### src/rtl/uart_mmio_fifo_pkg.sv
// Shared definitions for the memory-mapped UART: register map, STATUS bit
// positions, divisor floor and serializer state encodings.
package uart_mmio_fifo_pkg;

   localparam logic [11:0] REG_DATA   = 12'h000;
   localparam logic [11:0] REG_STATUS = 12'h004;
   localparam logic [11:0] REG_DIV    = 12'h008;
   localparam logic [11:0] REG_IRQ_EN = 12'h00C;

   localparam int ST_TX_IDLE  = 0;
   localparam int ST_TX_FULL  = 1;
   localparam int ST_RX_VALID = 2;
   localparam int ST_RX_FULL  = 3;
   localparam int ST_TX_OVF   = 4;
   localparam int ST_RX_OVR   = 5;
   localparam int ST_FRM_ERR  = 6;

   localparam logic [15:0] MIN_DIV = 16'd4;

   typedef enum logic [1:0] {
      TX_IDLE  = 2'd0,
      TX_START = 2'd1,
      TX_DATA  = 2'd2,
      TX_STOP  = 2'd3
   } tx_state_e;

   typedef enum logic [1:0] {
      RX_IDLE  = 2'd0,
      RX_START = 2'd1,
      RX_DATA  = 2'd2,
      RX_STOP  = 2'd3
   } rx_state_e;

   function automatic logic [15:0] clamp_div(input logic [15:0] v);
      return (v < MIN_DIV) ? MIN_DIV : v;
   endfunction

endpackage

### src/rtl/uart_sync_fifo.sv
// Single-clock FIFO with power-of-two depth; a simultaneous push and pop keeps
// the count unchanged even when full or empty (empty case bypasses wdata).
module uart_sync_fifo #(
   parameter int unsigned WIDTH = 8,
   parameter int unsigned DEPTH = 16
) (
   input  logic             clk,
   input  logic             rst,
   input  logic             push_i,
   input  logic [WIDTH-1:0] wdata_i,
   input  logic             pop_i,
   output logic [WIDTH-1:0] rdata_o,
   output logic             empty_o,
   output logic             full_o
);

   localparam int unsigned AW = (DEPTH > 1) ? $clog2(DEPTH) : 1;
   localparam logic [AW:0] FULL_CNT = (AW + 1)'(DEPTH);

   logic [WIDTH-1:0] mem_q [DEPTH];
   logic [AW-1:0]    wr_ptr_q;
   logic [AW-1:0]    rd_ptr_q;
   logic [AW:0]      count_q;
   logic             do_push;
   logic             do_pop;

   assign empty_o = (count_q == '0);
   assign full_o  = (count_q == FULL_CNT);
   assign do_push = push_i & (~full_o | pop_i);
   assign do_pop  = pop_i & (~empty_o | push_i);
   assign rdata_o = empty_o ? wdata_i : mem_q[rd_ptr_q];

   always_ff @(posedge clk) begin
      if (do_push) begin
         mem_q[wr_ptr_q] <= wdata_i;
      end
   end

   // Pointers wrap naturally because DEPTH is a power of two.
   always_ff @(posedge clk) begin
      if (rst) begin
         wr_ptr_q <= '0;
         rd_ptr_q <= '0;
         count_q  <= '0;
      end else begin
         if (do_push) wr_ptr_q <= wr_ptr_q + 1'b1;
         if (do_pop)  rd_ptr_q <= rd_ptr_q + 1'b1;
         if (do_push && !do_pop) begin
            count_q <= count_q + 1'b1;
         end else if (do_pop && !do_push) begin
            count_q <= count_q - 1'b1;
         end
      end
   end

endmodule

### src/rtl/uart_mmio_fifo.sv
// Memory-mapped 8N1 UART with TX/RX FIFOs, programmable divisor, sticky
// error flags and a level interrupt.
module uart_mmio_fifo
   import uart_mmio_fifo_pkg::*;
#(
   parameter int unsigned TX_DEPTH    = 16,
   parameter int unsigned RX_DEPTH    = 16,
   parameter logic [15:0] DEFAULT_DIV = 16'd868
) (
   input  logic        clk,
   input  logic        rst,
   input  logic        data_sram_en,
   input  logic [3:0]  data_sram_wen,
   input  logic [31:0] data_sram_addr,
   input  logic [31:0] data_sram_wdata,
   output logic [31:0] data_sram_rdata,
   output logic        uart_tx_pin,
   input  logic        uart_rx_pin,
   output logic        irq
);

   logic        bus_wr, bus_rd;
   logic [11:0] bus_addr;
   logic        unused_bits;

   logic [15:0] div_q, div_d;
   logic [1:0]  irq_en_q, irq_en_d;
   logic        tx_ovf_q, tx_ovf_d, rx_ovr_q, rx_ovr_d, frm_err_q, frm_err_d;
   logic [31:0] rdata_q, rdata_d, status;
   logic        irq_q, irq_d;

   logic        tx_push, tx_pop, tx_empty, tx_full, tx_idle;
   logic [7:0]  tx_head;
   logic        rx_push, rx_pop, rx_empty, rx_full, rx_valid, frm_set;
   logic [7:0]  rx_head;

   tx_state_e   tx_state_q, tx_state_d;
   logic [15:0] tx_cnt_q, tx_cnt_d, tx_div_q, tx_div_d;
   logic [2:0]  tx_bit_q, tx_bit_d;
   logic [7:0]  tx_shift_q, tx_shift_d;
   logic        tx_pin_q, tx_pin_d, tx_bit_end;

   rx_state_e   rx_state_q, rx_state_d;
   logic [15:0] rx_cnt_q, rx_cnt_d, rx_div_q, rx_div_d, rx_half;
   logic [2:0]  rx_bit_q, rx_bit_d;
   logic [7:0]  rx_shift_q, rx_shift_d;
   logic        rx_s1_q, rx_s2_q, rx_prev_q, rx_bit_end;

   assign bus_wr      = data_sram_en & (|data_sram_wen);
   assign bus_rd      = data_sram_en & ~(|data_sram_wen);
   assign bus_addr    = data_sram_addr[11:0];
   assign unused_bits = ^{data_sram_addr[31:12], data_sram_wdata[31:16]};

   assign tx_push  = bus_wr & (bus_addr == REG_DATA);
   assign rx_pop   = bus_rd & (bus_addr == REG_DATA) & ~rx_empty;
   assign rx_valid = ~rx_empty;
   assign tx_idle  = tx_empty & (tx_state_q == TX_IDLE);

   uart_sync_fifo #(.WIDTH(8), .DEPTH(TX_DEPTH)) u_tx_fifo (
      .clk     (clk),
      .rst     (rst),
      .push_i  (tx_push),
      .wdata_i (data_sram_wdata[7:0]),
      .pop_i   (tx_pop),
      .rdata_o (tx_head),
      .empty_o (tx_empty),
      .full_o  (tx_full)
   );

   uart_sync_fifo #(.WIDTH(8), .DEPTH(RX_DEPTH)) u_rx_fifo (
      .clk     (clk),
      .rst     (rst),
      .push_i  (rx_push),
      .wdata_i (rx_shift_q),
      .pop_i   (rx_pop),
      .rdata_o (rx_head),
      .empty_o (rx_empty),
      .full_o  (rx_full)
   );

   always_comb begin
      status              = '0;
      status[ST_TX_IDLE]  = tx_idle;
      status[ST_TX_FULL]  = tx_full;
      status[ST_RX_VALID] = rx_valid;
      status[ST_RX_FULL]  = rx_full;
      status[ST_TX_OVF]   = tx_ovf_q;
      status[ST_RX_OVR]   = rx_ovr_q;
      status[ST_FRM_ERR]  = frm_err_q;
   end

   // Register file; sticky sets win over a same-cycle W1C clear.
   always_comb begin
      rdata_d  = '0;
      div_d    = div_q;
      irq_en_d = irq_en_q;
      tx_ovf_d = tx_ovf_q;
      rx_ovr_d = rx_ovr_q;
      frm_err_d = frm_err_q;
      if (bus_rd) begin
         case (bus_addr)
            REG_DATA:   rdata_d = rx_empty ? 32'd0 : {24'd0, rx_head};
            REG_STATUS: rdata_d = status;
            REG_DIV:    rdata_d = {16'd0, div_q};
            REG_IRQ_EN: rdata_d = {30'd0, irq_en_q};
            default:    rdata_d = '0;
         endcase
      end
      if (bus_wr) begin
         case (bus_addr)
            REG_STATUS: begin
               if (data_sram_wdata[ST_TX_OVF])  tx_ovf_d  = 1'b0;
               if (data_sram_wdata[ST_RX_OVR])  rx_ovr_d  = 1'b0;
               if (data_sram_wdata[ST_FRM_ERR]) frm_err_d = 1'b0;
            end
            REG_DIV:    div_d    = clamp_div(data_sram_wdata[15:0]);
            REG_IRQ_EN: irq_en_d = data_sram_wdata[1:0];
            default:    ;
         endcase
      end
      if (tx_push && tx_full && !tx_pop) tx_ovf_d  = 1'b1;
      if (rx_push && rx_full && !rx_pop) rx_ovr_d  = 1'b1;
      if (frm_set)                       frm_err_d = 1'b1;
      irq_d = (irq_en_q[0] & rx_valid) | (irq_en_q[1] & tx_idle);
   end

   assign tx_bit_end = (tx_cnt_q == tx_div_q - 16'd1);

   // Serializer: pin is registered alongside the next state.
   always_comb begin
      tx_state_d = tx_state_q;
      tx_cnt_d   = tx_cnt_q + 16'd1;
      tx_bit_d   = tx_bit_q;
      tx_shift_d = tx_shift_q;
      tx_div_d   = tx_div_q;
      tx_pin_d   = tx_pin_q;
      tx_pop     = 1'b0;
      case (tx_state_q)
         TX_IDLE: begin
            tx_cnt_d = '0;
            tx_pin_d = 1'b1;
            if (!tx_empty) begin
               tx_pop     = 1'b1;
               tx_shift_d = tx_head;
               tx_div_d   = div_q;
               tx_state_d = TX_START;
               tx_pin_d   = 1'b0;
            end
         end
         TX_START: begin
            if (tx_bit_end) begin
               tx_cnt_d   = '0;
               tx_bit_d   = '0;
               tx_state_d = TX_DATA;
               tx_pin_d   = tx_shift_q[0];
            end
         end
         TX_DATA: begin
            if (tx_bit_end) begin
               tx_cnt_d = '0;
               if (tx_bit_q == 3'd7) begin
                  tx_state_d = TX_STOP;
                  tx_pin_d   = 1'b1;
               end else begin
                  tx_bit_d   = tx_bit_q + 3'd1;
                  tx_shift_d = {1'b0, tx_shift_q[7:1]};
                  tx_pin_d   = tx_shift_q[1];
               end
            end
         end
         default: begin
            if (tx_bit_end) begin
               tx_cnt_d   = '0;
               tx_state_d = TX_IDLE;
               tx_pin_d   = 1'b1;
            end
         end
      endcase
   end

   assign rx_half    = {1'b0, rx_div_q[15:1]};
   assign rx_bit_end = (rx_cnt_q == rx_div_q - 16'd1);

   always_comb begin
      rx_state_d = rx_state_q;
      rx_cnt_d   = rx_cnt_q + 16'd1;
      rx_bit_d   = rx_bit_q;
      rx_shift_d = rx_shift_q;
      rx_div_d   = rx_div_q;
      rx_push    = 1'b0;
      frm_set    = 1'b0;
      case (rx_state_q)
         RX_IDLE: begin
            rx_cnt_d = '0;
            if (rx_prev_q && !rx_s2_q) begin
               rx_state_d = RX_START;
               rx_div_d   = div_q;
            end
         end
         RX_START: begin
            // Mid-start check rejects short glitches.
            if (rx_cnt_q == rx_half - 16'd1) begin
               rx_cnt_d   = '0;
               rx_bit_d   = '0;
               rx_state_d = rx_s2_q ? RX_IDLE : RX_DATA;
            end
         end
         RX_DATA: begin
            if (rx_bit_end) begin
               rx_cnt_d   = '0;
               rx_shift_d = {rx_s2_q, rx_shift_q[7:1]};
               rx_bit_d   = rx_bit_q + 3'd1;
               if (rx_bit_q == 3'd7) rx_state_d = RX_STOP;
            end
         end
         default: begin
            if (rx_bit_end) begin
               rx_cnt_d   = '0;
               rx_state_d = RX_IDLE;
               rx_push    = rx_s2_q;
               frm_set    = ~rx_s2_q;
            end
         end
      endcase
   end

   always_ff @(posedge clk) begin
      if (rst) begin
         div_q      <= DEFAULT_DIV;
         irq_en_q   <= '0;
         tx_ovf_q   <= 1'b0;
         rx_ovr_q   <= 1'b0;
         frm_err_q  <= 1'b0;
         rdata_q    <= '0;
         irq_q      <= 1'b0;
         tx_state_q <= TX_IDLE;
         tx_cnt_q   <= '0;
         tx_bit_q   <= '0;
         tx_shift_q <= '0;
         tx_div_q   <= DEFAULT_DIV;
         tx_pin_q   <= 1'b1;
         rx_state_q <= RX_IDLE;
         rx_cnt_q   <= '0;
         rx_bit_q   <= '0;
         rx_shift_q <= '0;
         rx_div_q   <= DEFAULT_DIV;
         rx_s1_q    <= 1'b1;
         rx_s2_q    <= 1'b1;
         rx_prev_q  <= 1'b1;
      end else begin
         div_q      <= div_d;
         irq_en_q   <= irq_en_d;
         tx_ovf_q   <= tx_ovf_d;
         rx_ovr_q   <= rx_ovr_d;
         frm_err_q  <= frm_err_d;
         rdata_q    <= rdata_d;
         irq_q      <= irq_d;
         tx_state_q <= tx_state_d;
         tx_cnt_q   <= tx_cnt_d;
         tx_bit_q   <= tx_bit_d;
         tx_shift_q <= tx_shift_d;
         tx_div_q   <= tx_div_d;
         tx_pin_q   <= tx_pin_d;
         rx_state_q <= rx_state_d;
         rx_cnt_q   <= rx_cnt_d;
         rx_bit_q   <= rx_bit_d;
         rx_shift_q <= rx_shift_d;
         rx_div_q   <= rx_div_d;
         rx_s1_q    <= uart_rx_pin;
         rx_s2_q    <= rx_s1_q;
         rx_prev_q  <= rx_s2_q;
      end
   end

   assign data_sram_rdata = rdata_q;
   assign uart_tx_pin     = tx_pin_q;
   assign irq             = irq_q;

endmodule

### config.mk
export PLATFORM = ihp-sg13g2
export DESIGN_NAME = uart_mmio_fifo
export DESIGN_NICKNAME = d
export VERILOG_FILES = /design/src/rtl/uart_mmio_fifo_pkg.sv /design/src/rtl/uart_sync_fifo.sv /design/src/rtl/uart_mmio_fifo.sv
export SDC_FILE = /design/constraint.sdc
export NUM_CORES = 1
export LEC_CHECK = 0
export BUFFER_PORTS_ARGS = -buffer_cell sg13g2_buf_2
export CORE_ASPECT_RATIO = 0.6
export CORE_UTILIZATION = 66
export CTS_CLUSTER_DIAMETER = 150
export CTS_CLUSTER_SIZE = 4
export DETAILED_ROUTE_END_ITERATION = 8
export GPL_TIMING_DRIVEN = 0
export PLACE_DENSITY = 0.87
export SLEW_MARGIN = 20
export SYNTH_ARGS = -nofsm -noshare
export SYNTH_HDL_FRONTEND = slang
export SYNTH_SLANG_ARGS = --single-unit
### constraint.sdc
create_clock -name clk -period 4.2 [get_ports clk]
set_input_delay 0.63 -clock clk [delete_from_list [all_inputs] [get_ports clk]]
set_output_delay 0.63 -clock clk [all_outputs]
set_load 0.1 [all_outputs]
=== Word level (Yosys, flattened, before mapping) ===
Memories as Yosys holds them, arrays and structs flattened. A register that Yosys moved wholly into a read port is not among the register bits.
Cells that the tools add are included.

* Register bits: 174
* RAM bits: 256
* Output and inout port bits: 34
* Memories: 2

* Add/sub/neg operators: 15
* $lt $le $gt $ge: 1
* Eq/ne operators: 23
* Multiplexer cells: 66
* Bitwise operators: 24
* Reductions and logical operators: 55

{| class="wikitable"
|+ Memory list
! memory !! depth !! width !! read ports !! clocked after memory_dff !! wr ports !! RTL line !! source
|-
| u_rx_fifo.mem_q || 16 || 8 || 1 || 1 || 1 || uart_sync_fifo.sv:20 || <nowiki>logic [WIDTH-1:0] mem_q [DEPTH];</nowiki>
|-
| u_tx_fifo.mem_q || 16 || 8 || 1 || 1 || 1 || uart_sync_fifo.sv:20 ||
|}

{| class="wikitable"
|+ Operator list
! cell !! count
|-
| one-hot mux 16 bit (4 select lines) || 1
|-
| equality test 16 bit || 3
|-
| two-way mux 16 bit || 3
|-
| adder 16 x 1 -> 16 bit (second input constant) || 2
|-
| two-way mux 8 bit || 4
|-
| one-hot mux 16 bit (2 select lines) || 1
|-
| subtractor 16 x 1 -> 16 bit (second input constant) || 2
|-
| nonzero test 2 bit || 15
|-
| two-way mux 1 bit || 27
|-
| equality test 12 x 4 -> 1 bit (second input constant) || 2
|-
| two-way mux 2 bit || 11
|-
| two-way mux 5 bit || 4
|-
| != test 2 bit (second input constant) || 9
|-
| adder 4 x 1 -> 4 bit (second input constant) || 4
|-
| < comparator 16 x 3 -> 1 bit (second input constant) || 1
|-
| two-way mux 4 bit || 4
|-
| one-hot mux 8 bit (2 select lines) || 1
|-
| subtractor 15 x 1 -> 16 bit (second input constant) || 1
|-
| two-way mux 3 bit || 5
|-
| AND reduction 3 bit || 5
|-
| AND 1 bit || 12
|-
| equality test 12 x 3 -> 1 bit (second input constant) || 1
|-
| logical NOT 12 bit || 1
|-
| one-hot mux 2 bit (3 select lines) || 2
|-
| 22 further kinds || 63
|}

=== Depth between registers and ports, before layout ===
Gate-level depths: netlist of run 1.

* Depth after elaboration: 11
* Gate-level depth with buffers: 15

=== Hierarchy ===
A second synthesis of run 1 with hierarchy kept.

* Cell total of the unflattened synthesis: 1929
* Area, all modules: 39888.9 µm²

{| class="wikitable"
|+ By module, submodules not included
! module !! times used !! cells each !! area an instance (µm²) !! seq. area each (µm²)
|-
| uart_mmio_fifo || 1 || 955 || 14264.4 || 6466.5
|-
| uart_sync_fifo (u_tx_fifo) || 1 || 483 || 12835.0 || 7103.4
|-
| uart_sync_fifo (u_rx_fifo) || 1 || 491 || 12789.4 || 7103.4
|}

=== Worst setup path before layout of run 1 ===
No wires, ideal clock.

* Path kind: input to register
* Start: input data_sram_addr[10]
* End: memory u_rx_fifo.mem_q[8][0]
* Library setup time: 0.122 ns
* Data arrival time: 2.134 ns
* Data required time: 4.078 ns
* Path slack: 1.944 ns
* Stages: 12
* Buffers on the path: 5
* Path through: nor4_1 -> nand3_1 -> buf_1 -> or4_1 -> buf_2 -> and3_1 -> or4_1 -> buf_4 -> buf_16 -> nor4_2 -> buf_8 -> mux2_1

* Word-level cells in the longest chain between the ends: 7

{| class="wikitable"
|+ RTL lines
! element !! RTL line !! source
|-
| start, declared || uart_mmio_fifo.sv:14 || <nowiki>input logic [31:0] data_sram_addr,</nowiki>
|-
| logical NOT 12 bit || uart_mmio_fifo.sv:55 || <nowiki>assign rx_pop = bus_rd & (bus_addr == REG_DATA) & ~rx_empty;</nowiki>
|-
| AND 1 bit (2 in a row) || uart_mmio_fifo.sv:55 ||
|-
| bitwise OR 1 bit || uart_sync_fifo.sv:29 || <nowiki>assign do_push = push_i & (~full_o | pop_i);</nowiki>
|-
| AND 1 bit || uart_sync_fifo.sv:29 ||
|-
| two-way mux 1 bit || uart_sync_fifo.sv:34 || <nowiki>if (do_push) begin</nowiki>
|-
| two-way mux 1 bit (not written as such) || uart_sync_fifo.sv:35 || <nowiki>mem_q[wr_ptr_q] <= wdata_i;</nowiki>
|-
| end, declared || uart_sync_fifo.sv:20 ||
|}

No other way between the ends.

=== Worst setup path in the final report of run 1 ===
* Start: register rx_div_q[2]
* End: memory u_rx_fifo.mem_q[8][6]

* Word-level cells in the longest chain between the ends: 7

{| class="wikitable"
|+ RTL lines
! element !! RTL line !! source
|-
| start, declared || uart_mmio_fifo.sv:44 || <nowiki>logic [15:0] rx_cnt_q, rx_cnt_d, rx_div_q, rx_div_d, rx_half;</nowiki>
|-
| start signal, assigned || uart_mmio_fifo.sv:268 || <nowiki>rx_div_q <= rx_div_d;</nowiki>
|-
| subtractor 16 x 1 -> 16 bit || uart_mmio_fifo.sv:182 || <nowiki>assign rx_bit_end = (rx_cnt_q == rx_div_q - 16'd1);</nowiki>
|-
| equality test 16 bit || uart_mmio_fifo.sv:182 ||
|-
| two-way mux 1 bit || uart_mmio_fifo.sv:217 || <nowiki>if (rx_bit_end) begin</nowiki>
|-
| two-way mux 1 bit || uart_mmio_fifo.sv:192 || <nowiki>case (rx_state_q)</nowiki>
|-
| AND 1 bit || uart_sync_fifo.sv:29 ||
|-
| two-way mux 1 bit || uart_sync_fifo.sv:34 ||
|-
| two-way mux 1 bit (not written as such) || uart_sync_fifo.sv:35 ||
|}

No other way between the ends.

==> results by group, run 1 <==
Timing
  – Worst Skew: around 0.011 ns
  – Max-slew headroom: 0.784
  – Worst-Margin Slew: 0.541 ns
  – Hold slack final: 0.290 ns
  – Crit share post-route: 0.686
  – RSZ-0062 raised after global routing: false
  – Tmin final: 2.88 ns
  – Max-slew violations: 0
  – Max Fclk: 347 MHz
  – Pins over their fanout limit: 1
  – Final hold vios: 0
  – Finish-stage setup viols: 0
  – Fin Setup TNS: 0 ns

Critical path
  – Reg2reg path depth: 17
  – Worst EP arrival: 3.09 ns
  – Critical R2R Capture: u_rx_fifo.mem_q[8][6]$_DFFE_PP_
  – Most common cell on crit path: buf_8
  – Critical Path, Cell by Cell: buf_16 > buf_1 > nor4_2 > buf_8 > and4_1 > buf_8 > nand3_1 > a21oi_2 > nand4_1 > buf_4 > or4_1 > buf_4 > buf_16 > buf_1 > nor4_2 > buf_8 > mux2_1
  – Startpoint Class: flip-flop
  – Worst-path fanout max: 8
  – Crit path kind: reg -> reg
  – Critical-path top delay cell: nor4_2
  – Critical Path RT: 4.41 ns
  – Critical R2R Launch: rx_div_q[2]$_SDFFE_PP1P_
  – CP Capture Type: flip-flop
  – Register-to-register setup slack: approximately 1.3 ns
  – Crit path largest cell delay: 0.22 ns

Logic synthesis
  – Post-synth top area share: 0.523
  – Synth Flop Type: dfrbpq_1
  – Ys Warns: 1
  – Area contributors post-synth: dfrbpq_1, mux2_1, mux4_1
  – Synthesized area per cell: 20.5 sq um
  – Mapped cell area: 39,500 sq um
  – Post-synthesis instance total: 1,926
  – Most common cell in the netlist: dfrbpq_1
  – Ranking of synthesized cells by instance count: dfrbpq_1, mux2_1, buf_1
  – #FFs+latches synth: 422
  – Sequential share of the synthesized area: 0.523
  – Synth unique cells: 37
  – Cell taking the most area after synthesis: dfrbpq_1

Run
  – MaxCap Viol Count: 0

Pwr
  – Power Dens Cells: 255 nW/um^2
  – Total power draw: 12.7 mW
  – Leakage: approximately 1000 nW
  – VDD IR-drop max: approximately 6300 uV

Detailed routing
  – Via count: 17,600
  – Total wire length: 93,100 um
  – DRC: 0
  – ANT nets after route: 0
  – DR vias/cell: 6.67
  – Pre-antenna DRT Iters: 5
  – DRT iter0 DRCs: 1,457
  – Wirelength per Cell: 35.3 um

Clocking
  – Hold buffers post-CTS: 0
  – Postcts setup bufs: 0
  – CTS Sinks: 422
  – CTS tree: done
  – Clk root buf: buf_16
  – CTS H-tree depth: 4
  – Clock buffer count from CTS: 123
  – Clock Latency Late Sink: 0.33 ns
  – Worst-path clk slew: 0.02 ns
  – CTS resizes: 0
  – Clk buf depth: 3

Global routing
  – Largest net degree at the start of global routing: 17
  – Initial antenna violation count: 0
  – Vias in the first global route: 17,600
  – GRT Total Usage: 0.152
  – First-pass GRT wire length: 138,000 um
  – GR Overflow Total: 0

Placement
  – PortBufs: between 40 and 50
  – Gp weighted congestion: 0.494
  – Post-DP HPWL: 61,400 um

Die
  – Effective utilization at floorplan: 0.677
  – Die width: 351 um
  – Row count: 49
  – Core Area: 58,400 sq um
  – N_taps: 0
  – Die area: 78,800 sq um
  – Die height: roughly 220 um
  – I/O pins: 106

Finish
  – Layout net count: between 2,000 and 3,000
  – Area growth syn-to-layout: 25.7%
  – Ant. Diodes: 0
  – Fillers: 1,638
  – Seq. cell area: slightly above 20,000 sq um
  – Multi-input combinational cell area: 16,300 sq um
  – Ratio of cells with drive above 1 in the final layout: 0.0978

Worst hold path
  – Hold WC Path Type: reg -> reg
  – Hold Path End: u_tx_fifo.mem_q[9][5]$_DFFE_PP_
  – Worst Hold Path Cells: 2
  – HP Start: u_tx_fifo.mem_q[9][5]$_DFFE_PP_

Status
  – Outcome: finished, violations left
  – Failing checks: fanout limit
how the worst max path moves through the flow:
stage                                            to  slack [ns]  cells past startpoint                startpoint
floorplan           u_rx_fifo.mem_q[8][0]$_DFFE_PP_        1.94                     12        data_sram_addr[10]
global placement    u_rx_fifo.mem_q[1][1]$_DFFE_PP_        1.50                     13         data_sram_addr[6]
detailed placement  u_rx_fifo.mem_q[6][6]$_DFFE_PP_        1.30                     14         data_sram_addr[6]
CTS                 u_rx_fifo.mem_q[8][6]$_DFFE_PP_        1.38                     17  rx_div_q[2]$_SDFFE_PP1P_
global route        u_rx_fifo.mem_q[9][2]$_DFFE_PP_        1.28                     17  rx_div_q[2]$_SDFFE_PP1P_
finish              u_rx_fifo.mem_q[8][6]$_DFFE_PP_        1.32                     17  rx_div_q[2]$_SDFFE_PP1P_
routing by layer:
layer | vias to the layer above | wire (um) | track usage
Metal1 | 8061 | - | -
Metal2 | 8372 | 44400 | 0.362
Metal3 | 1121 | 41100 | 0.243
Metal4 | 55 | 6900 | 0.00957
Metal5 | - | 666 | 0.00187
registers in the layout, summed over array words and instances, names as in the netlist, 2 cells and up, named ones only:
register	cells
u_rx_fifo.count_q	5
u_rx_fifo.wr_ptr_q	4
rx_div_q	16
tx_bit_q	3
rx_bit_q	3
data_sram_rdata	16
tx_cnt_q	16
u_rx_fifo.mem_q	128
u_tx_fifo.rd_ptr_q	4
tx_state_q	2
u_tx_fifo.mem_q	128
tx_div_q	16
u_rx_fifo.rd_ptr_q	4
tx_shift_q	8
div_q	16
rx_state_q	2
u_tx_fifo.count_q	5
irq_en_q	2
u_tx_fifo.wr_ptr_q	4
rx_cnt_q	16
rx_shift_q	8
power by group:
group          internal (mW)  switching (mW)  total [mW]
registers               5.57          0.0431        5.61
logic                  0.316           0.619       0.935
clock network           4.44            1.69        6.12
total                   10.3            2.35        12.7
per-stage QoR:
stage                     utilization  setup slack (ns)  area [sq um]  instances
after floorplan                     -              1.94         42700       2362
after global placement          0.738              1.50         43100       2404
after detailed placement        0.751              1.30         43800       2509
after CTS                       0.851              1.38         49700       2639
after global routing            0.851              1.28         49700       2639
final                           0.851              1.32         49700       2639
worst max-delay path, delay by kind of cell, from the launching register on:
kind | cells | cell delay, ns
flops | 1 | 0.20
buf+inv | 9 | 1.14
mux | 1 | 0.18
simple gates | 6 | 1.12
compound gates | 1 | 0.11
final cells by class:
| type | count | share of cell area |
|---|---|---|
| tie | 438 | 0.0640 |
| clock inverter | 1 | 0.000146 |
| inverter | 40 | 0.00438 |
| clock buffer | 129 | 0.118 |
| sequential | 422 | 0.416 |
| timing repair buffer | 147 | 0.0230 |
| multi-input combinational | 1206 | 0.327 |
| buffer | 256 | 0.0475 |
placed cells by master, fill, tap and decap left out, types with 15 or more instances in the layout:
cell and count:
o21ai_1 51, buf_16 131, nand2_1 168, nand4_1 28, a21oi_1 80, mux4_1 79, nor3_1 28, buf_8 17
nor2_1 130, nand2b_1 47, mux2_1 277, nor4_1 24, buf_2 76, tiehi 422, buf_1 296, xnor2_1 41
and2_1 20, tielo 16, inv_1 40, nor2b_1 31, a221oi_1 15, xor2_1 41, nand3_1 53, dfrbpq_1 422
kinds of logic after synthesis:
logic type / Yosys count / synth area share
buffers and inverters: 296 / 0.0652
XOR/XNOR: 82 / 0.0301
flip-flops: 422 / 0.523
AND/OR/NAND/NOR: 607 / 0.138
AO/OA/AOI/OAI: 161 / 0.0400
other: 2 / 0.000367
multiplexers: 356 / 0.203
Note: power is estimated with default switching activity, not from simulation.
==> run 2: changes to the inputs <==
Settings changed: CORE_UTILIZATION 66 to 61, PLACE_DENSITY 0.87 to 0.81.
Clock period 4.2 ns to 2.78 ns, I/O delays scaled along.
==> run 2 against run 1 <==
  * Critical path depth did not move
  * First-iteration DRC count fell by 24%
  * Final cell count did not move
  * Die area rose by 7.1%
  * Largest power group unchanged
  * Power rose by 50%
  * Combinational power rose by 42%
  * Non-clock buffer count did not move
  * The flow still finishes with violations (fanout limit)
==> results by group, run 2 (same netlist as run 1, synthesis figures left out) <==
Die
  – Effective utilization at floorplan: 0.625 (was 0.677)
  – Die area: 84,500 sq um (was 78,800 sq um)
  – Die width: 364 um (was 351 um)
  – Row count: 51 (was 49)
  – I/O pins: 106 (unchanged)
  – Die height: 232 um (was 225 um)
  – Core Area: 63,300 sq um (was 58,400 sq um)
  – N_taps: 0 (unchanged)

Global routing
  – Vias in the first global route: 16,900 (was 17,600)
  – Initial antenna violation count: 0 (unchanged)
  – GR Overflow Total: 0 (unchanged)
  – First-pass GRT wire length: 130,000 um (was 138,000 um)
  – Largest net degree at the start of global routing: 17 (unchanged)
  – GRT Total Usage: 0.132 (was 0.152)

Critical path
  – Delay-heaviest family, CP: simple AND/OR/NAND/NOR gates (was buffers and inverters)
  – Worst EP arrival: 2.81 ns (was 3.09 ns)
  – Most common cell on crit path: buf_2 (was buf_8)
  – Critical-path top delay cell: or4_1 (was nor4_2)
  – Crit path kind: reg -> reg (unchanged)
  – CP Capture Type: flip-flop (unchanged)
  – Startpoint Class: flip-flop (unchanged)
  – Critical Path RT: 2.99 ns (was 4.41 ns)
  – CP bufs+invs: 9 (unchanged)
  – Crit path largest cell delay: 0.21 ns (was 0.22 ns)
  – Worst-path fanout max: 8 (unchanged)
  – Critical Path, Cell by Cell: buf_16 > buf_2 > nor4_2 > buf_8 > and4_1 > buf_4 > nand4_1 > nand3b_1 > nand3_1 > buf_2 > or4_1 > buf_4 > buf_16 > buf_2 > nor4_2 > buf_8 > mux2_1 (was buf_16 > buf_1 > nor4_2 > buf_8 > and4_1 > buf_8 > nand3_1 > a21oi_2 > nand4_1 > buf_4 > or4_1 > buf_4 > buf_16 > buf_1 > nor4_2 > buf_8 > mux2_1)

Finish
  – Post-route design area: 49,700 sq um (about the same)
  – Fillers: 2,213 (was 1,638)
  – Area growth syn-to-layout: 25.7% (about the same)
  – Post-Route Utilization: 0.785 (was 0.851)
  – Fin cells: 2,639 (unchanged)
  – Most frequent cells in the layout: dfrbpq_1, tiehi, buf_1 (unchanged)
  – Ant. Diodes: 0 (unchanged)
  – Top flop regs: u_rx_fifo.mem_q: 128 flops, u_tx_fifo.mem_q: 128 flops (unchanged)
  – Ratio of cells with drive above 1 in the final layout: 0.0993 (was 0.0978)
  – Layout net count: 2,706 (unchanged)

Clocking
  – CTS tree: done (unchanged)
  – Clock Latency Late Sink: 0.34 ns (was 0.33 ns)
  – Clk buf depth: 3 (unchanged)
  – CTS Sinks: 422 (unchanged)
  – Postcts setup bufs: 0 (unchanged)
  – Clk root buf: buf_16 (unchanged)
  – Clock buffer count from CTS: 123 (unchanged)
  – Hold buffers post-CTS: 0 (unchanged)
  – CTS H-tree depth: 4 (unchanged)
  – Worst-path clk slew: 0.02 ns (about the same)

Pwr
  – Reg power frac: 0.445 (was 0.443)
  – VDD IR-drop max: 10,100 uV (was 6340 uV)
  – Sw power: 3.43 mW (was 2.35 mW)
  – Power Dens Cells: 383 nW/um^2 (was 255 nW/um^2)
  – Combinational Power Share: 0.070 (was 0.074)
  – Clk pwr share: 0.485 (was 0.483)
  – Leakage: 1270 nW (was 1000 nW)
  – Internal power: 15.6 mW (was 10.3 mW)
  – Sw Share: 0.180 (was 0.185)
  – Total power draw: 19.0 mW (was 12.7 mW)

Timing
  – Setup ws final: 0.172 ns (was 1.32 ns)
  – Pins over their fanout limit: 1 (unchanged)
  – Max Fclk: 383 MHz (was 347 MHz)
  – Max-slew headroom: 0.795 (was 0.784)
  – Worst Skew: 0.0118 ns (was 0.0105 ns)
  – Final hold vios: 0 (unchanged)
  – Worst-Margin Slew: 0.515 ns (was 0.541 ns)
  – Fin Setup TNS: 0 ns (unchanged)
  – RSZ-0062 raised after global routing: false (unchanged)
  – Max-slew violations: 0 (unchanged)
  – Finish-stage setup viols: 0 (unchanged)
  – Tmin final: 2.61 ns (was 2.88 ns)
  – Hold slack final: 0.264 ns (was 0.290 ns)
  – Crit share post-route: 0.938 (was 0.686)

Detailed routing
  – Total wire length: 85,800 um (was 93,100 um)
  – ANT nets after route: 0 (unchanged)
  – Metal4 routed WL: 3820 um (was 6900 um)
  – Metal3 Wirelength: 39,100 um (was 41,100 um)
  – DRT iter0 DRCs: 1,108 (was 1,457)
  – Pre-antenna DRT Iters: 5 (unchanged)
  – Metal2 WL: 42,700 um (was 44,400 um)
  – DRC: 0 (unchanged)
  – Wirelength per Cell: 32.5 um (was 35.3 um)
  – Via count: 16,300 (was 17,600)
  – DR vias/cell: 6.18 (was 6.67)

Run
  – MaxCap Viol Count: 0 (unchanged)

Worst hold path
  – Hold WC Path Type: in -> reg (was reg -> reg)

Placement
  – Placed cells: 2,509 (unchanged)
  – Placed Instance Area: 43,800 sq um (unchanged)
  – PortBufs: 42 (unchanged)
  – Gp weighted congestion: 0.441 (was 0.494)
  – Post-DP HPWL: 61,000 um (was 61,400 um)
  – Pre-CTS WS: -0.0138 ns (was 1.30 ns)

Status
  – Failing checks: fanout limit (unchanged)
  – Outcome: finished, violations left (unchanged)
run 2: cell type report:
class | instances | area, sq um | share of cell area
clock buffers | 129 | 5850 | 0.118
flip-flops and latches | 422 | 20700 | 0.416
inverters | 40 | 218 | 0.00438
repair buffers | 147 | 1150 | 0.0231
multi-input cells | 1206 | 16300 | 0.327
tie cells | 438 | 3180 | 0.0639
clock inverters | 1 | 7.26 | 0.000146
plain buffers | 256 | 2360 | 0.0475
run 2: worst register-to-register path: stages (launching register included):
cell and delay [ns]:
dfrbpq_1 0.20, buf_16 0.09, buf_2 0.13, nor4_2 0.16, buf_8 0.12, and4_1 0.17, buf_4 0.11, nand4_1 0.14
nand3b_1 0.12, nand3_1 0.10, buf_2 0.12, or4_1 0.21, buf_4 0.11, buf_16 0.08, buf_2 0.13, nor4_2 0.17
buf_8 0.14, mux2_1 0.18
run 2: repair_timing:
action,in CTS,in global routing
resized for setup,1,3
endpoints found under the setup margin,5,97
pin swaps,0,5
run 2: power by group through the flow:
stage          registers (mW)  clock network, mW  logic, mW
3_5_place_dp             8.53                  0       1.26
4_1_cts                  8.47               9.19       1.29
3_3_place_gp             8.52                  0       1.15
6_report                 8.47               9.22       1.33
5_1_grt                  8.48               9.47       1.45
2_1_floorplan            8.53                  0      0.900
run 2: metal layers:
metal,up-vias,track usage,part of all wire
Metal4,14,0.00485,0.045
Metal1,8060,-,-
Metal2,7620,0.309,0.50
Metal3,618,0.222,0.46
Metal5,-,0.00105,0.0024
run 2: worst paths after layout:
kind / startpoint / end / slack [ns] / depth (start not counted)
setup / recovery: rx_div_q[2]$_SDFFE_PP1P_ / u_rx_fifo.mem_q[4][4]$_DFFE_PP_ / 0.17 / 17
hold / removal: uart_rx_pin / rx_s1_q$_SDFF_PP1_ / 0.26 / 2
setup reg to reg: rx_div_q[2]$_SDFFE_PP1P_ / u_rx_fifo.mem_q[4][4]$_DFFE_PP_ / 0.17 / 17
hold reg to reg: u_tx_fifo.mem_q[12][5]$_DFFE_PP_ / u_tx_fifo.mem_q[12][5]$_DFFE_PP_ / 0.29 / 2
